===== config.mk =====
export PLATFORM = ihp-sg13g2
export DESIGN_NAME = mem_port_arbiter
export DESIGN_NICKNAME = d
export VERILOG_FILES = /design/src/rtl/mem_port_arbiter.sv
export SDC_FILE = /design/constraint.sdc
export NUM_CORES = 1
export LEC_CHECK = 0
export BUFFER_PORTS_ARGS = -buffer_cell sg13g2_buf_2
export CAP_MARGIN = 20
export CORE_MARGIN = 35
export CORE_UTILIZATION = 53
export DETAILED_ROUTE_END_ITERATION = 6
export PLACE_DENSITY = 0.95
export SLEW_MARGIN = 10
export SYNTH_ARGS = -nofsm -noshare
export SYNTH_HDL_FRONTEND = slang
export SYNTH_SLANG_ARGS = --single-unit

===== constraint.sdc =====
create_clock -name clk -period 1.5 [get_ports clk]
set_input_delay 0 -clock clk [delete_from_list [all_inputs] [get_ports clk]]
set_output_delay 0 -clock clk [all_outputs]
set_load 0.03 [all_outputs]

===== src/rtl/mem_port_arbiter.sv =====
// Shares one single-ported memory between fetch and data stages: grants one
// requester at a time, holds the access for LATENCY cycles, returns data with a done pulse.
module mem_port_arbiter #(
  parameter int LATENCY = 2,
  parameter int AW      = 16,
  parameter int DW      = 16
) (
  input  logic          clk,
  input  logic          rst,
  input  logic          if_req,
  input  logic [AW-1:0] if_addr,
  output logic [DW-1:0] if_rdata,
  output logic          if_done,
  output logic          if_stall,
  input  logic          dm_req,
  input  logic          dm_wr,
  input  logic [AW-1:0] dm_addr,
  input  logic [DW-1:0] dm_wdata,
  output logic [DW-1:0] dm_rdata,
  output logic          dm_done,
  output logic          dm_stall,
  output logic          mem_enable,
  output logic          mem_wr,
  output logic [AW-1:0] mem_addr,
  output logic [DW-1:0] mem_wdata,
  input  logic [DW-1:0] mem_rdata,
  output logic          err
);

  typedef enum logic [1:0] {S_IDLE, S_ACCESS, S_DONE} state_t;

  typedef struct packed {
    logic          wr;
    logic [AW-1:0] addr;
    logic [DW-1:0] wdata;
  } acc_t;

  localparam logic OWN_IF = 1'b0;
  localparam logic OWN_DM = 1'b1;

  state_t        r_state, w_state_nxt;
  acc_t          r_acc, w_acc_nxt;
  logic          r_owner;
  logic          r_last_grant;
  logic [3:0]    r_cnt;
  logic [DW-1:0] r_if_rdata, r_dm_rdata;

  logic w_if_elig, w_dm_elig;
  logic w_grant, w_grant_dm;

  always_comb begin
    w_if_elig   = if_req;
    w_dm_elig   = dm_req;
    w_grant     = 1'b0;
    w_grant_dm  = 1'b0;
    w_state_nxt = r_state;
    w_acc_nxt   = r_acc;
    // The port completing this cycle may still hold req high; don't re-grant it.
    if (r_state == S_DONE) begin
      if (r_owner == OWN_DM) w_dm_elig = 1'b0;
      else                   w_if_elig = 1'b0;
    end
    case (r_state)
      S_ACCESS: if (r_cnt == 4'd0) w_state_nxt = S_DONE;
      default: begin
        w_grant     = w_if_elig | w_dm_elig;
        w_grant_dm  = w_dm_elig & (~w_if_elig | (r_last_grant == OWN_IF));
        w_state_nxt = w_grant ? S_ACCESS : S_IDLE;
        if (w_grant_dm) w_acc_nxt = '{wr: dm_wr, addr: dm_addr, wdata: dm_wdata};
        else            w_acc_nxt = '{wr: 1'b0,  addr: if_addr, wdata: '0};
      end
    endcase
  end

  always_ff @(posedge clk or negedge rst) begin
    if (!rst) begin
      r_state      <= S_IDLE;
      r_acc        <= '0;
      r_owner      <= OWN_IF;
      // Treated as if fetch was served last, so data wins the first contention.
      r_last_grant <= OWN_IF;
      r_cnt        <= 4'd0;
      r_if_rdata   <= '0;
      r_dm_rdata   <= '0;
    end else begin
      r_state <= w_state_nxt;
      if (w_grant) begin
        r_acc        <= w_acc_nxt;
        r_owner      <= w_grant_dm;
        r_last_grant <= w_grant_dm;
        r_cnt        <= 4'(LATENCY - 1);
      end else if (r_state == S_ACCESS) begin
        if (r_cnt != 4'd0) r_cnt <= r_cnt - 4'd1;
        if (r_cnt == 4'd0 && !r_acc.wr) begin
          if (r_owner == OWN_DM) r_dm_rdata <= mem_rdata;
          else                   r_if_rdata <= mem_rdata;
        end
      end
    end
  end

  assign mem_enable = (r_state == S_ACCESS);
  assign mem_wr     = (r_state == S_ACCESS) & r_acc.wr;
  assign mem_addr   = r_acc.addr;
  assign mem_wdata  = r_acc.wdata;

  assign if_done  = (r_state == S_DONE) & (r_owner == OWN_IF);
  assign dm_done  = (r_state == S_DONE) & (r_owner == OWN_DM);
  assign err      = (r_state == S_DONE) & r_acc.addr[0];
  assign if_rdata = r_if_rdata;
  assign dm_rdata = r_dm_rdata;

  assign if_stall = if_req & ~if_done;
  assign dm_stall = dm_req & ~dm_done;

endmodule

=== Word-level counts from Yosys, hierarchy flattened ===
Index checks and enable logic that the tools add are counted.
W data, S select, Z words.

* Add/sub/neg operators: 1
* Equality and inequality tests: 3
* Multiplexer cells: 13
* Bitwise operators: 15
* Reduce and logical (&&, ||, !) cells: 10

{| class="wikitable"
|+ Operator list
! operator !! number
|-
| $mux W33 || 1
|-
| $mux W4 || 3
|-
| $reduce_and A4 Y1 || 2
|-
| $and A1 B1 Y1 || 7
|-
| $mux W1 || 7
|-
| $not A1 Y1 || 6
|-
| $logic_not A4 Y1 || 1
|-
| $mux W2 || 2
|-
| $reduce_and A2 Y1 || 2
|-
| $reduce_bool A2 Y1 || 2
|-
| $reduce_bool A4 Y1 || 1
|-
| $sub A4 B1 Y4 const B || 1
|-
| $eq A2 B1 Y1 const B || 1
|-
| $eq A2 B2 Y1 const B || 1
|-
| $ne A2 B1 Y1 const B || 1
|-
| $or A1 B1 Y1 || 2
|-
| $logic_and A1 B1 Y1 || 1
|-
| $logic_not A1 Y1 || 1
|}

* Bits in registers: 72
* Output and inout port bits: 71

=== Logic depth before layout (Yosys ltp) ===
Gate-level depths: netlist (run 1).

* Depth in word-level cells: 6
* Gate-level depth with buffers: 8

=== Worst setup path before layout (run 1) ===
No wires, ideal clock.

* Kind: reg2reg
* From: reg r_cnt[1]
* To: reg r_dm_rdata[10], in the netlist dm_rdata[10]
* Setup time: 119 ps
* Arrival time: 880 ps
* Data required time: 1381 ps
* Setup slack: 501 ps
* Stages on the path, launching flop included: 7
* Path buffers: 2
* Cell sequence: dfrbpq_1 > nor4_2 > and2_1 > nand3_1 > buf_4 > buf_8 > mux2_1

* Cells in the longest elaborated chain, start to end: 3

{| class="wikitable"
|+ Ends and longest elaborated chain
! item !! line !! source
|-
| from (decl) || 45 || <nowiki>logic [3:0] r_cnt;</nowiki>
|-
| from (signal assigned) || 91 || <nowiki>r_cnt <= 4'(LATENCY - 1);</nowiki>
|-
| from (signal assigned) || 93 || <nowiki>if (r_cnt != 4'd0) r_cnt <= r_cnt - 4'd1;</nowiki>
|-
| $logic_not A4 Y1 || 94 || <nowiki>if (r_cnt == 4'd0 && !r_acc.wr) begin</nowiki>
|-
| $logic_and A1 B1 Y1 || 94 ||
|-
| $reduce_and A4 Y1 (no line) || n/a ||
|-
| to (signal assigned) || 95 || <nowiki>if (r_owner == OWN_DM) r_dm_rdata <= mem_rdata;</nowiki>
|-
| to (decl) || 46 || <nowiki>logic [DW-1:0] r_if_rdata, r_dm_rdata;</nowiki>
|}

Every way passes these cells.
A chain may end at the register's enable or synchronous reset.

=== Worst setup path in the final report (run 1) ===
* From: reg r_state[1]
* To: reg r_acc (netlist bit mem_addr[15])

* Cells in the longest elaborated chain, start to end: 6
* Elaborated cells between the ends (all ways): 12
* Those cells by class: 2 x eq/ne; 4 x mux; 5 x bitwise; 1 x reduce/logical

{| class="wikitable"
|+ Ends and longest elaborated chain
! item !! line !! source
|-
| from (decl) || 41 || <nowiki>state_t r_state, w_state_nxt;</nowiki>
|-
| from (signal assigned) || 86 || <nowiki>r_state <= w_state_nxt;</nowiki>
|-
| $eq A2 B2 Y1 || 59 || <nowiki>if (r_state == S_DONE) begin</nowiki>
|-
| $mux W1 || 59 ||
|-
| $not A1 Y1 || 67 || <nowiki>w_grant_dm = w_dm_elig & (~w_if_elig | (r_last_grant == OWN_IF));</nowiki>
|-
| $or A1 B1 Y1 || 67 ||
|-
| $and A1 B1 Y1 || 67 ||
|-
| $mux W33 || 69 || <nowiki>if (w_grant_dm) w_acc_nxt = '{wr: dm_wr, addr: dm_addr, wdata: dm_wdata};</nowiki>
|-
| to (signal assigned) || 88 || <nowiki>r_acc <= w_acc_nxt;</nowiki>
|-
| to (decl) || 42 || <nowiki>acc_t r_acc, w_acc_nxt;</nowiki>
|}

Parallel ways exist; a longest one is shown, timed or not.

==> results.md, run 1 <==
- Yosys warnings: 1
- Final worst path period need: 1.40 ns
- Crit path launch type: register
- Syn nets: 344
- Vias in the first global route: 2970
- Number of diodes: 0
- Metal4 WL: roughly 560 microns
- Initial DRC Count: 139
- Critical Path Fanout Max: 5
- Min-Delay Path Class: primary input to register
- Seq pwr share: 0.470
- GRT Overall Usage: 0.0782
- Combinational family with the most area after synthesis: multiplexers
- Drt first pass iters: 4
- Worst Path Arrival: 1.61 ns
- Die area: 30800 sq um
- DP Wirelength: around 13000 microns
- Post-route DRC: 0
- Core area: 10700 sq um
- WS Path Type: register to register
- Tap cell count: 0
- Synth cell types: 22
- Clock skew: 0.00765 ns
- Final Power: slightly below 9 mW
- Metal3 routed wirelength: approximately 8300 microns
- Most frequent cells in the layout: buf_2 (144), dfrbpq_1 (72), dlygate4sd3_1 (66)
- Setup TNS: 0 ns
- Worst-Skew Late Latency: 0.34 ns
- Final Util: 0.792
- Metal2 WL: ~9400 microns
- CTS buffer count: 17
- Reg2reg path depth: 6
- Fmax: 714 MHz
- Post-synthesis simple-gate area fraction: 0.0755
- RSZ-0062 raised after global routing: no
- Initial antenna violation count: 0
- Pins Over Slew Limit: 0
- Sink Count: 72
- Per-cell routed wire length: 37.2 microns
- Worst Hold Launch: if_req
- Post-Synthesis Cell Area: roughly 5900 sq um
- Reg-to-reg endpoint: mem_addr[15]$_DFFE_PN0P_
- Die H: ~180 microns
- Num rows: 27
- XOR/XNOR Fraction of Synth Area: 0
- Placed cell count: 400
- Final setup viols: 0
- Placer Congestion: approximately 0.6
- Worst setup margin: between 0.09 and 0.1 ns
- Nets: 555
- Multiplexer share of the synthesized area: 0.197
- Mapped Cells: ~280
- Die X: 175 microns
- Clk pwr share: 0.153
- Post-route insts no fill: 492
- Mapped Avg Cell Area: 21.4 sq um
- Seq/Total Area, Yosys: 0.599
- Complex-gate fraction of the synthesized area: 0.0370
- Maximum root-to-sink buffer count: 2
- Largest net degree at the start of global routing: 17
- Yosys reg bits: 72
- Pre-CTS setup slack: 0.287 ns
- Via count: 2886
- Pleak: 231 nW
- Initial Util: 0.548
- Power per cell area: 1050 nW/um^2
- Layout area overhead: 44.4%
- H-tree Lvls: 4
- Worst slew pin tran: 0.260 ns
- CP endpoint kind: register
- CTS Root Cell: buf_4
- Final Hold Viols: 0
- Max-cap violations: 0
- CTS tree: done
- Outcome: finished with violations
- Violations in the final reports: fanout limit
- Ports: 140
- WHS Path Cells: 5
- Clock Pin Slew Worst Setup and Hold Paths: 0.03 ns
- Post-route ant nets: 0
- Hold EP: r_last_grant$_DFFE_PN0P_
- First-pass GRT wire length: 25600 microns
- Worst flop-to-flop path startpoint: r_state[1]$_DFFE_PN0P_
- Internal: 6.11 mW
- Gate power share: 0.377
- Share of layout cells above drive strength 1: 0.333
- Commonest non-fill, non-tap cell in the layout: buf_2
- Drt total wl: 18300 microns
- Critical Path RT: 1.71 ns
- Total net switching power: 2.82 mW
- Max-fanout violation count: 1
- Reg2reg setup slack: about 0.1 ns
- Fin crit share: 0.934
- Via density: 5.87
- Slew headroom: 0.896
- VDD IR max: 7960 uV
- Sw Ratio: 0.316
- Total congestion overflow: 0
- Port bufs: 139
state kept, by name (all words and copies together) (netlist names):
signal,flops
r_acc,1
dm_rdata,16
r_cnt,4
mem_wdata,16
r_last_grant,1
if_rdata,16
r_state,2
mem_addr,16
layer usage:
metal   share of wire  vias up  GRT usage
Metal2           0.51     1421      0.193
Metal3           0.46       80      0.125
Metal4          0.030        2    0.00170
Metal1              -     1383          -
Metal5        0.00044        -          0
cell families (layout without fill, tap and decap cells):
group,Yosys count,count (layout)
flip-flops,72,72
buffers and inverters,67,284
multiplexers,64,64
AND/OR/NAND/NOR,48,48
AO/OA/AOI/OAI,24,24
layout make-up:
cell class,instances,area [sq um]
Timing Repair Buffer,239,2590
Sequential cell,72,3530
Inverter,20,114
Fill cell,364,2230
Multi-Input combinational cell,136,1820
Clock buffer,17,392
Clock inverter,8,43.5
critical path: stages, from the launching register on:
cell and delay, ns:
dfrbpq_1 0.18, nor2b_2 0.10, o21ai_1 0.12, buf_2 0.16, mux2_1 0.17, dlygate4sd3_1 0.40, mux2_1 0.14
metrics by stage:
stage	hold WS (ns)	instance area, sq um
after floorplan	0.0970	5880
after global placement	0.164	6970
after detailed placement	0.167	6970
after CTS	0.106	8490
after global routing	0.140	8500
final	0.113	8500
synthesized netlist by cell type:
master     n  share of area
or2_1      2         0.0031
nor2b_2    1         0.0022
mux2_1    64           0.20
inv_4      1         0.0019
nor2_1     4         0.0049
o21ai_1   21          0.032
a21oi_1    3         0.0046
nor4_2     1         0.0037
dfrbpq_1  72           0.60
inv_1     19          0.018
buf_2      5         0.0077
nor2b_1    2         0.0031
nand3_1   19          0.029
buf_4      5          0.012
nand3b_1   1         0.0022
nor3_1     4         0.0062
buf_8      2         0.0080
nor4_1     1         0.0019
buf_1     35          0.043
nand2_1    3         0.0037
nand2b_1   5         0.0077
and2_1     5         0.0077
worst max path at each step:
stage	startpoint	depth (start not counted)	to	slack (ns)
6_report	r_state[1]$_DFFE_PN0P_	6	mem_addr[15]$_DFFE_PN0P_	0.1
4_1_cts	r_state[1]$_DFFE_PN0P_	6	mem_addr[0]$_DFFE_PN0P_	0.01
5_1_grt	r_state[1]$_DFFE_PN0P_	6	mem_addr[0]$_DFFE_PN0P_	0.03
3_3_place_gp	r_state[1]$_DFFE_PN0P_	5	mem_addr[8]$_DFFE_PN0P_	0.36
3_5_place_dp	r_state[1]$_DFFE_PN0P_	6	dm_rdata[10]$_DFFE_PN0P_	0.29
2_1_floorplan	r_cnt[1]$_DFFE_PN0P_	6	dm_rdata[10]$_DFFE_PN0P_	0.50
power groups by stage:
stage | registers [mW] | clock network, mW | logic, mW
5_1_grt | 4.26 | 1.45 | 3.58
2_1_floorplan | 4.47 | 0 | 1.85
3_3_place_gp | 4.15 | 0 | 3.09
3_5_place_dp | 4.18 | 0 | 3.16
6_report | 4.20 | 1.37 | 3.37
4_1_cts | 4.16 | 1.35 | 3.32
repair_timing:
item / CTS / global route
setup buffers: 0 / 1
resized for setup: 0 / 1
hold endpoints to repair: 68 / 0
endpoints found under the setup margin: 0 / 5
hold buffers: 66 / 0
Power figures use the tool's default switching activity.
==> inputs of run 2 (changes only) <==
--- a/config.mk
+++ b/config.mk
@@ -5,12 +5,13 @@
 export SDC_FILE = /design/constraint.sdc
 export NUM_CORES = 1
 export LEC_CHECK = 0
+export ABC_AREA = 1
 export BUFFER_PORTS_ARGS = -buffer_cell sg13g2_buf_2
 export CAP_MARGIN = 20
 export CORE_MARGIN = 35
-export CORE_UTILIZATION = 53
+export CORE_UTILIZATION = 45
 export DETAILED_ROUTE_END_ITERATION = 6
-export PLACE_DENSITY = 0.95
+export PLACE_DENSITY = 0.84
 export SLEW_MARGIN = 10
 export SYNTH_ARGS = -nofsm -noshare
 export SYNTH_HDL_FRONTEND = slang
==> results.md, run 2 <==
- WS Path Type: register to register
- Post-route ant nets: 0 (unchanged)
- Violations in the final reports: fanout limit
- Final worst path period need: 1.44 ns (+0.0341 ns)
- Die H: 187 microns (+6.7%)
- Via count: 3520 (+22%)
- Power per cell area: 986 nW/um^2 (-6.2%)
- Commonest cells in the netlist: nand2_1 (207), dfrbpq_1 (72), buf_1 (50), nand3_1 (38), nand4_1 (16)
- Clk pwr share: 0.151 (-0.002)
- H-tree Lvls: 4 (unchanged)
- Maximum root-to-sink buffer count: 2 (unchanged)
- Nets: 705 (+27%)
- Tap cell count: 0 (unchanged)
- Mapped Cells: 413 (+50%)
- Outcome: finished with violations
- Die X: 187 microns (+6.7%)
- Seq/Total Area, Yosys: 0.572 (-0.0273)
- Top FF cell, synth: dfrbpq_1
- CP dominant cell by count: nand2_1
- Final Power: 8.86 mW (-0.78%)
- Final Util: 0.680 (-0.112)
- Pleak: 340 nW (+48%)
- Synth area leaders: dfrbpq_1 (57%), nand2_1 (24%), buf_1 (5.9%), nand3_1 (5.6%), nand4_1 (2.8%)
- Post-Synthesis Cell Area: 6170 sq um (+4.8%)
- Crit path buf inv count: 5 (+3)
- Dpl cell area: 7410 sq um (+6.2%)
- Mapped Avg Cell Area: 14.9 sq um (-30%)
- Fmax: 697 MHz (-2.4%)
- Slew headroom: 0.908 (+0.0121)
- Area share of the largest cell type after synthesis: 0.572 (-0.0273)
- CP endpoint kind: register
- Port bufs: 139 (unchanged)
- Crit-path leading delay family: buffers and inverters
- Seq pwr share: 0.474 (+0.004)
- RSZ-0062 raised after global routing: yes
- Syn nets: 482 (+40%)
- Critical Path Fanout Max: 7 (+2)
- Crit path cell chain: inv_2 > nand3_1 > buf_2 > nand3_1 > buf_4 > buf_1 > nand2_1 > nand2_1 > dlygate4sd3_1 > nand2_1 > nand2_1
- Internal: 5.90 mW (-3.4%)
- Min-Delay Path Class: primary input to register
- VDD IR max: 20000 uV (+150%)
- Slowest cell on crit path: dlygate4sd3_1
- Slowest stage delay, CP: 0.38 ns (-0.02 ns)
- Sw Ratio: 0.334 (+0.0182)
- CTS buffer count: 17 (unchanged)
- Worst-Skew Late Latency: 0.33 ns (about the same)
- Vias in the first global route: 3535 (+19%)
- Worst slew pin tran: 0.230 ns (-0.0303 ns)
- First-pass GRT wire length: 26900 microns (+5.1%)
- Largest net degree at the start of global routing: 17 (unchanged)
- Pins Over Slew Limit: 0 (unchanged)
- Number of diodes: 0 (unchanged)
- Total net switching power: 2.96 mW (+4.9%)
- Worst Path Arrival: 1.65 ns (+0.04 ns)
- Num rows: 30 (+11%)
- DP Wirelength: 14100 microns (+12%)
- Initial DRC Count: 210 (+51%)
- Yosys reg bits: 72 (unchanged)
- Share of layout cells above drive strength 1: 0.273 (-0.0607)
- Yosys warnings: 1 (unchanged)
- Total congestion overflow: 0 (unchanged)
- Layout area overhead: 45.8%
- Critical Path RT: 1.71 ns (about the same)
- Drt total wl: 18800 microns (+2.4%)
- Count leader, synth: nand2_1
- Final Hold Viols: 0 (unchanged)
- CTS tree: done
- Initial Util: 0.466 (-0.0823)
- Most frequent cells in the layout: nand2_1 (206), buf_2 (144), dfrbpq_1 (71)
- Sink Count: 72 (unchanged)
- Worst setup margin: 0.0648 ns (-0.0341 ns)
- Synth cell types: 19 (-14%)
- Drt first pass iters: 5 (+1)
- Gate power share: 0.375 (-0.002)
- Via density: 5.48 (-6.5%)
- Crit path launch type: register
- Commonest non-fill, non-tap cell in the layout: nand2_1
- Max-cap violations: 0 (unchanged)
- Clock Pin Slew Worst Setup and Hold Paths: 0.03 ns (about the same)
- Ports: 140 (unchanged)
- Die area: 35000 sq um (+14%)
- CTS Root Cell: buf_4
- Max-fanout violation count: 1 (unchanged)
- Final setup viols: 0 (unchanged)
- GRT Overall Usage: 0.0710 (-0.00718)
- Clock skew: 0.00385 ns (-0.00380 ns)
- Initial antenna violation count: 0 (unchanged)
- Post-layout instance area: 8990 sq um (+5.8%)
- Placer Congestion: 0.597 (+1.2%)
- Post-route DRC: 0 (unchanged)
- Pre-CTS setup slack: 0.130 ns (-0.156 ns)
- Fin crit share: 0.957 (+0.0227)
- Per-cell routed wire length: 29.2 microns (-22%)
- Core area: 13200 sq um (+23%)
- Cell taking the most area after synthesis: dfrbpq_1
==> run 2: cell types whose count changed after synthesis, sizes merged, moves of 4 or more <==
| cell | before | now |
|---|---|---|
| inv | 20 | 9 |
| nand2 | 3 | 209 |
| o21ai | 21 | 1 |
| nand4 | 0 | 16 |
| and2 | 5 | 0 |
| buf | 47 | 53 |
| mux2 | 64 | 0 |
| nand2b | 5 | 1 |
| nand3 | 19 | 38 |
==> run 2: area by class of cell <==
cell class	instances	area, sq um
flip-flops and latches	72	3530
inverters	9	52.6
clock buffers	17	392
multi-input cells	279	2200
repair buffers	257	2770
clock inverters	8	43.5
fillers	624	4240
==> run 2: timing repair <==
item / in CTS / in global routing
hold endpoints to repair: 69 / 0
setup buffers: 0 / 7
setup endpoints to repair: 0 / 22
resized for setup: 0 / 7
hold buffers: 66 / 0
==> run 2: final timing paths <==
check,start,endpoint,slack [ns],cells past startpoint
max,r_state[0]$_DFFE_PN0P_,mem_addr[9]$_DFFE_PN0P_,0.06,11
min,if_req,mem_addr[5]$_DFFE_PN0P_,0.05,5
max reg2reg,r_state[0]$_DFFE_PN0P_,mem_addr[9]$_DFFE_PN0P_,0.06,11
min reg2reg,dm_rdata[1]$_DFFE_PN0P_,dm_rdata[1]$_DFFE_PN0P_,0.28,2
max in group asynchronous,rst,mem_wdata[9]$_DFFE_PN0P_,0.70,4
min in group asynchronous,rst,dm_rdata[12]$_DFFE_PN0P_,0.26,2
==> run 2: power by group through the flow <==
stage / clock network, mW / registers (mW) / logic, mW
3_3_place_gp: 0 / 4.19 / 3.05
6_report: 1.34 / 4.20 / 3.33
5_1_grt: 1.44 / 4.28 / 3.63
2_1_floorplan: 0 / 4.52 / 1.59
3_5_place_dp: 0 / 4.21 / 3.14
4_1_cts: 1.36 / 4.19 / 3.31
==> run 2: through the flow <==
step	TNS, ns	cells	hold WS (ns)
after floorplan	0	413	0.0970
after global placement	0	544	0.170
after detailed placement	0	544	0.170
after CTS	0	635	0.0244
after global routing	-0.0794	642	0.0503
final	0	642	0.0456
==> run 2: cell families (layout without fill, tap and decap cells) <==
| kind of cell | count (synthesis) | in the layout | synth area share |
|---|---|---|---|
| and+or+nand+nor | 276 | 276 | 0.351 |
| buffers and inverters | 62 | 291 | 0.0715 |
| DFF | 72 | 72 | 0.572 |
| AOI/OAI and AO/OA | 3 | 3 | 0.00530 |
==> run 2: worst register-to-register path: stages (launching register included) <==
cell	delay, ns
dfrbpq_1	0.18
inv_2	0.04
nand3_1	0.06
buf_2	0.10
nand3_1	0.16
buf_4	0.15
buf_1	0.08
nand2_1	0.04
nand2_1	0.04
dlygate4sd3_1	0.38
nand2_1	0.04
nand2_1	0.05
==> run 2: layer usage <==
metal   vias up  wire length (microns)  global-route usage
Metal1     1790                      -                   -
Metal2     1602                   9680               0.183
Metal3      126                   8130               0.107
Metal4        2                    939             0.00230
Metal5        -                      6                   0
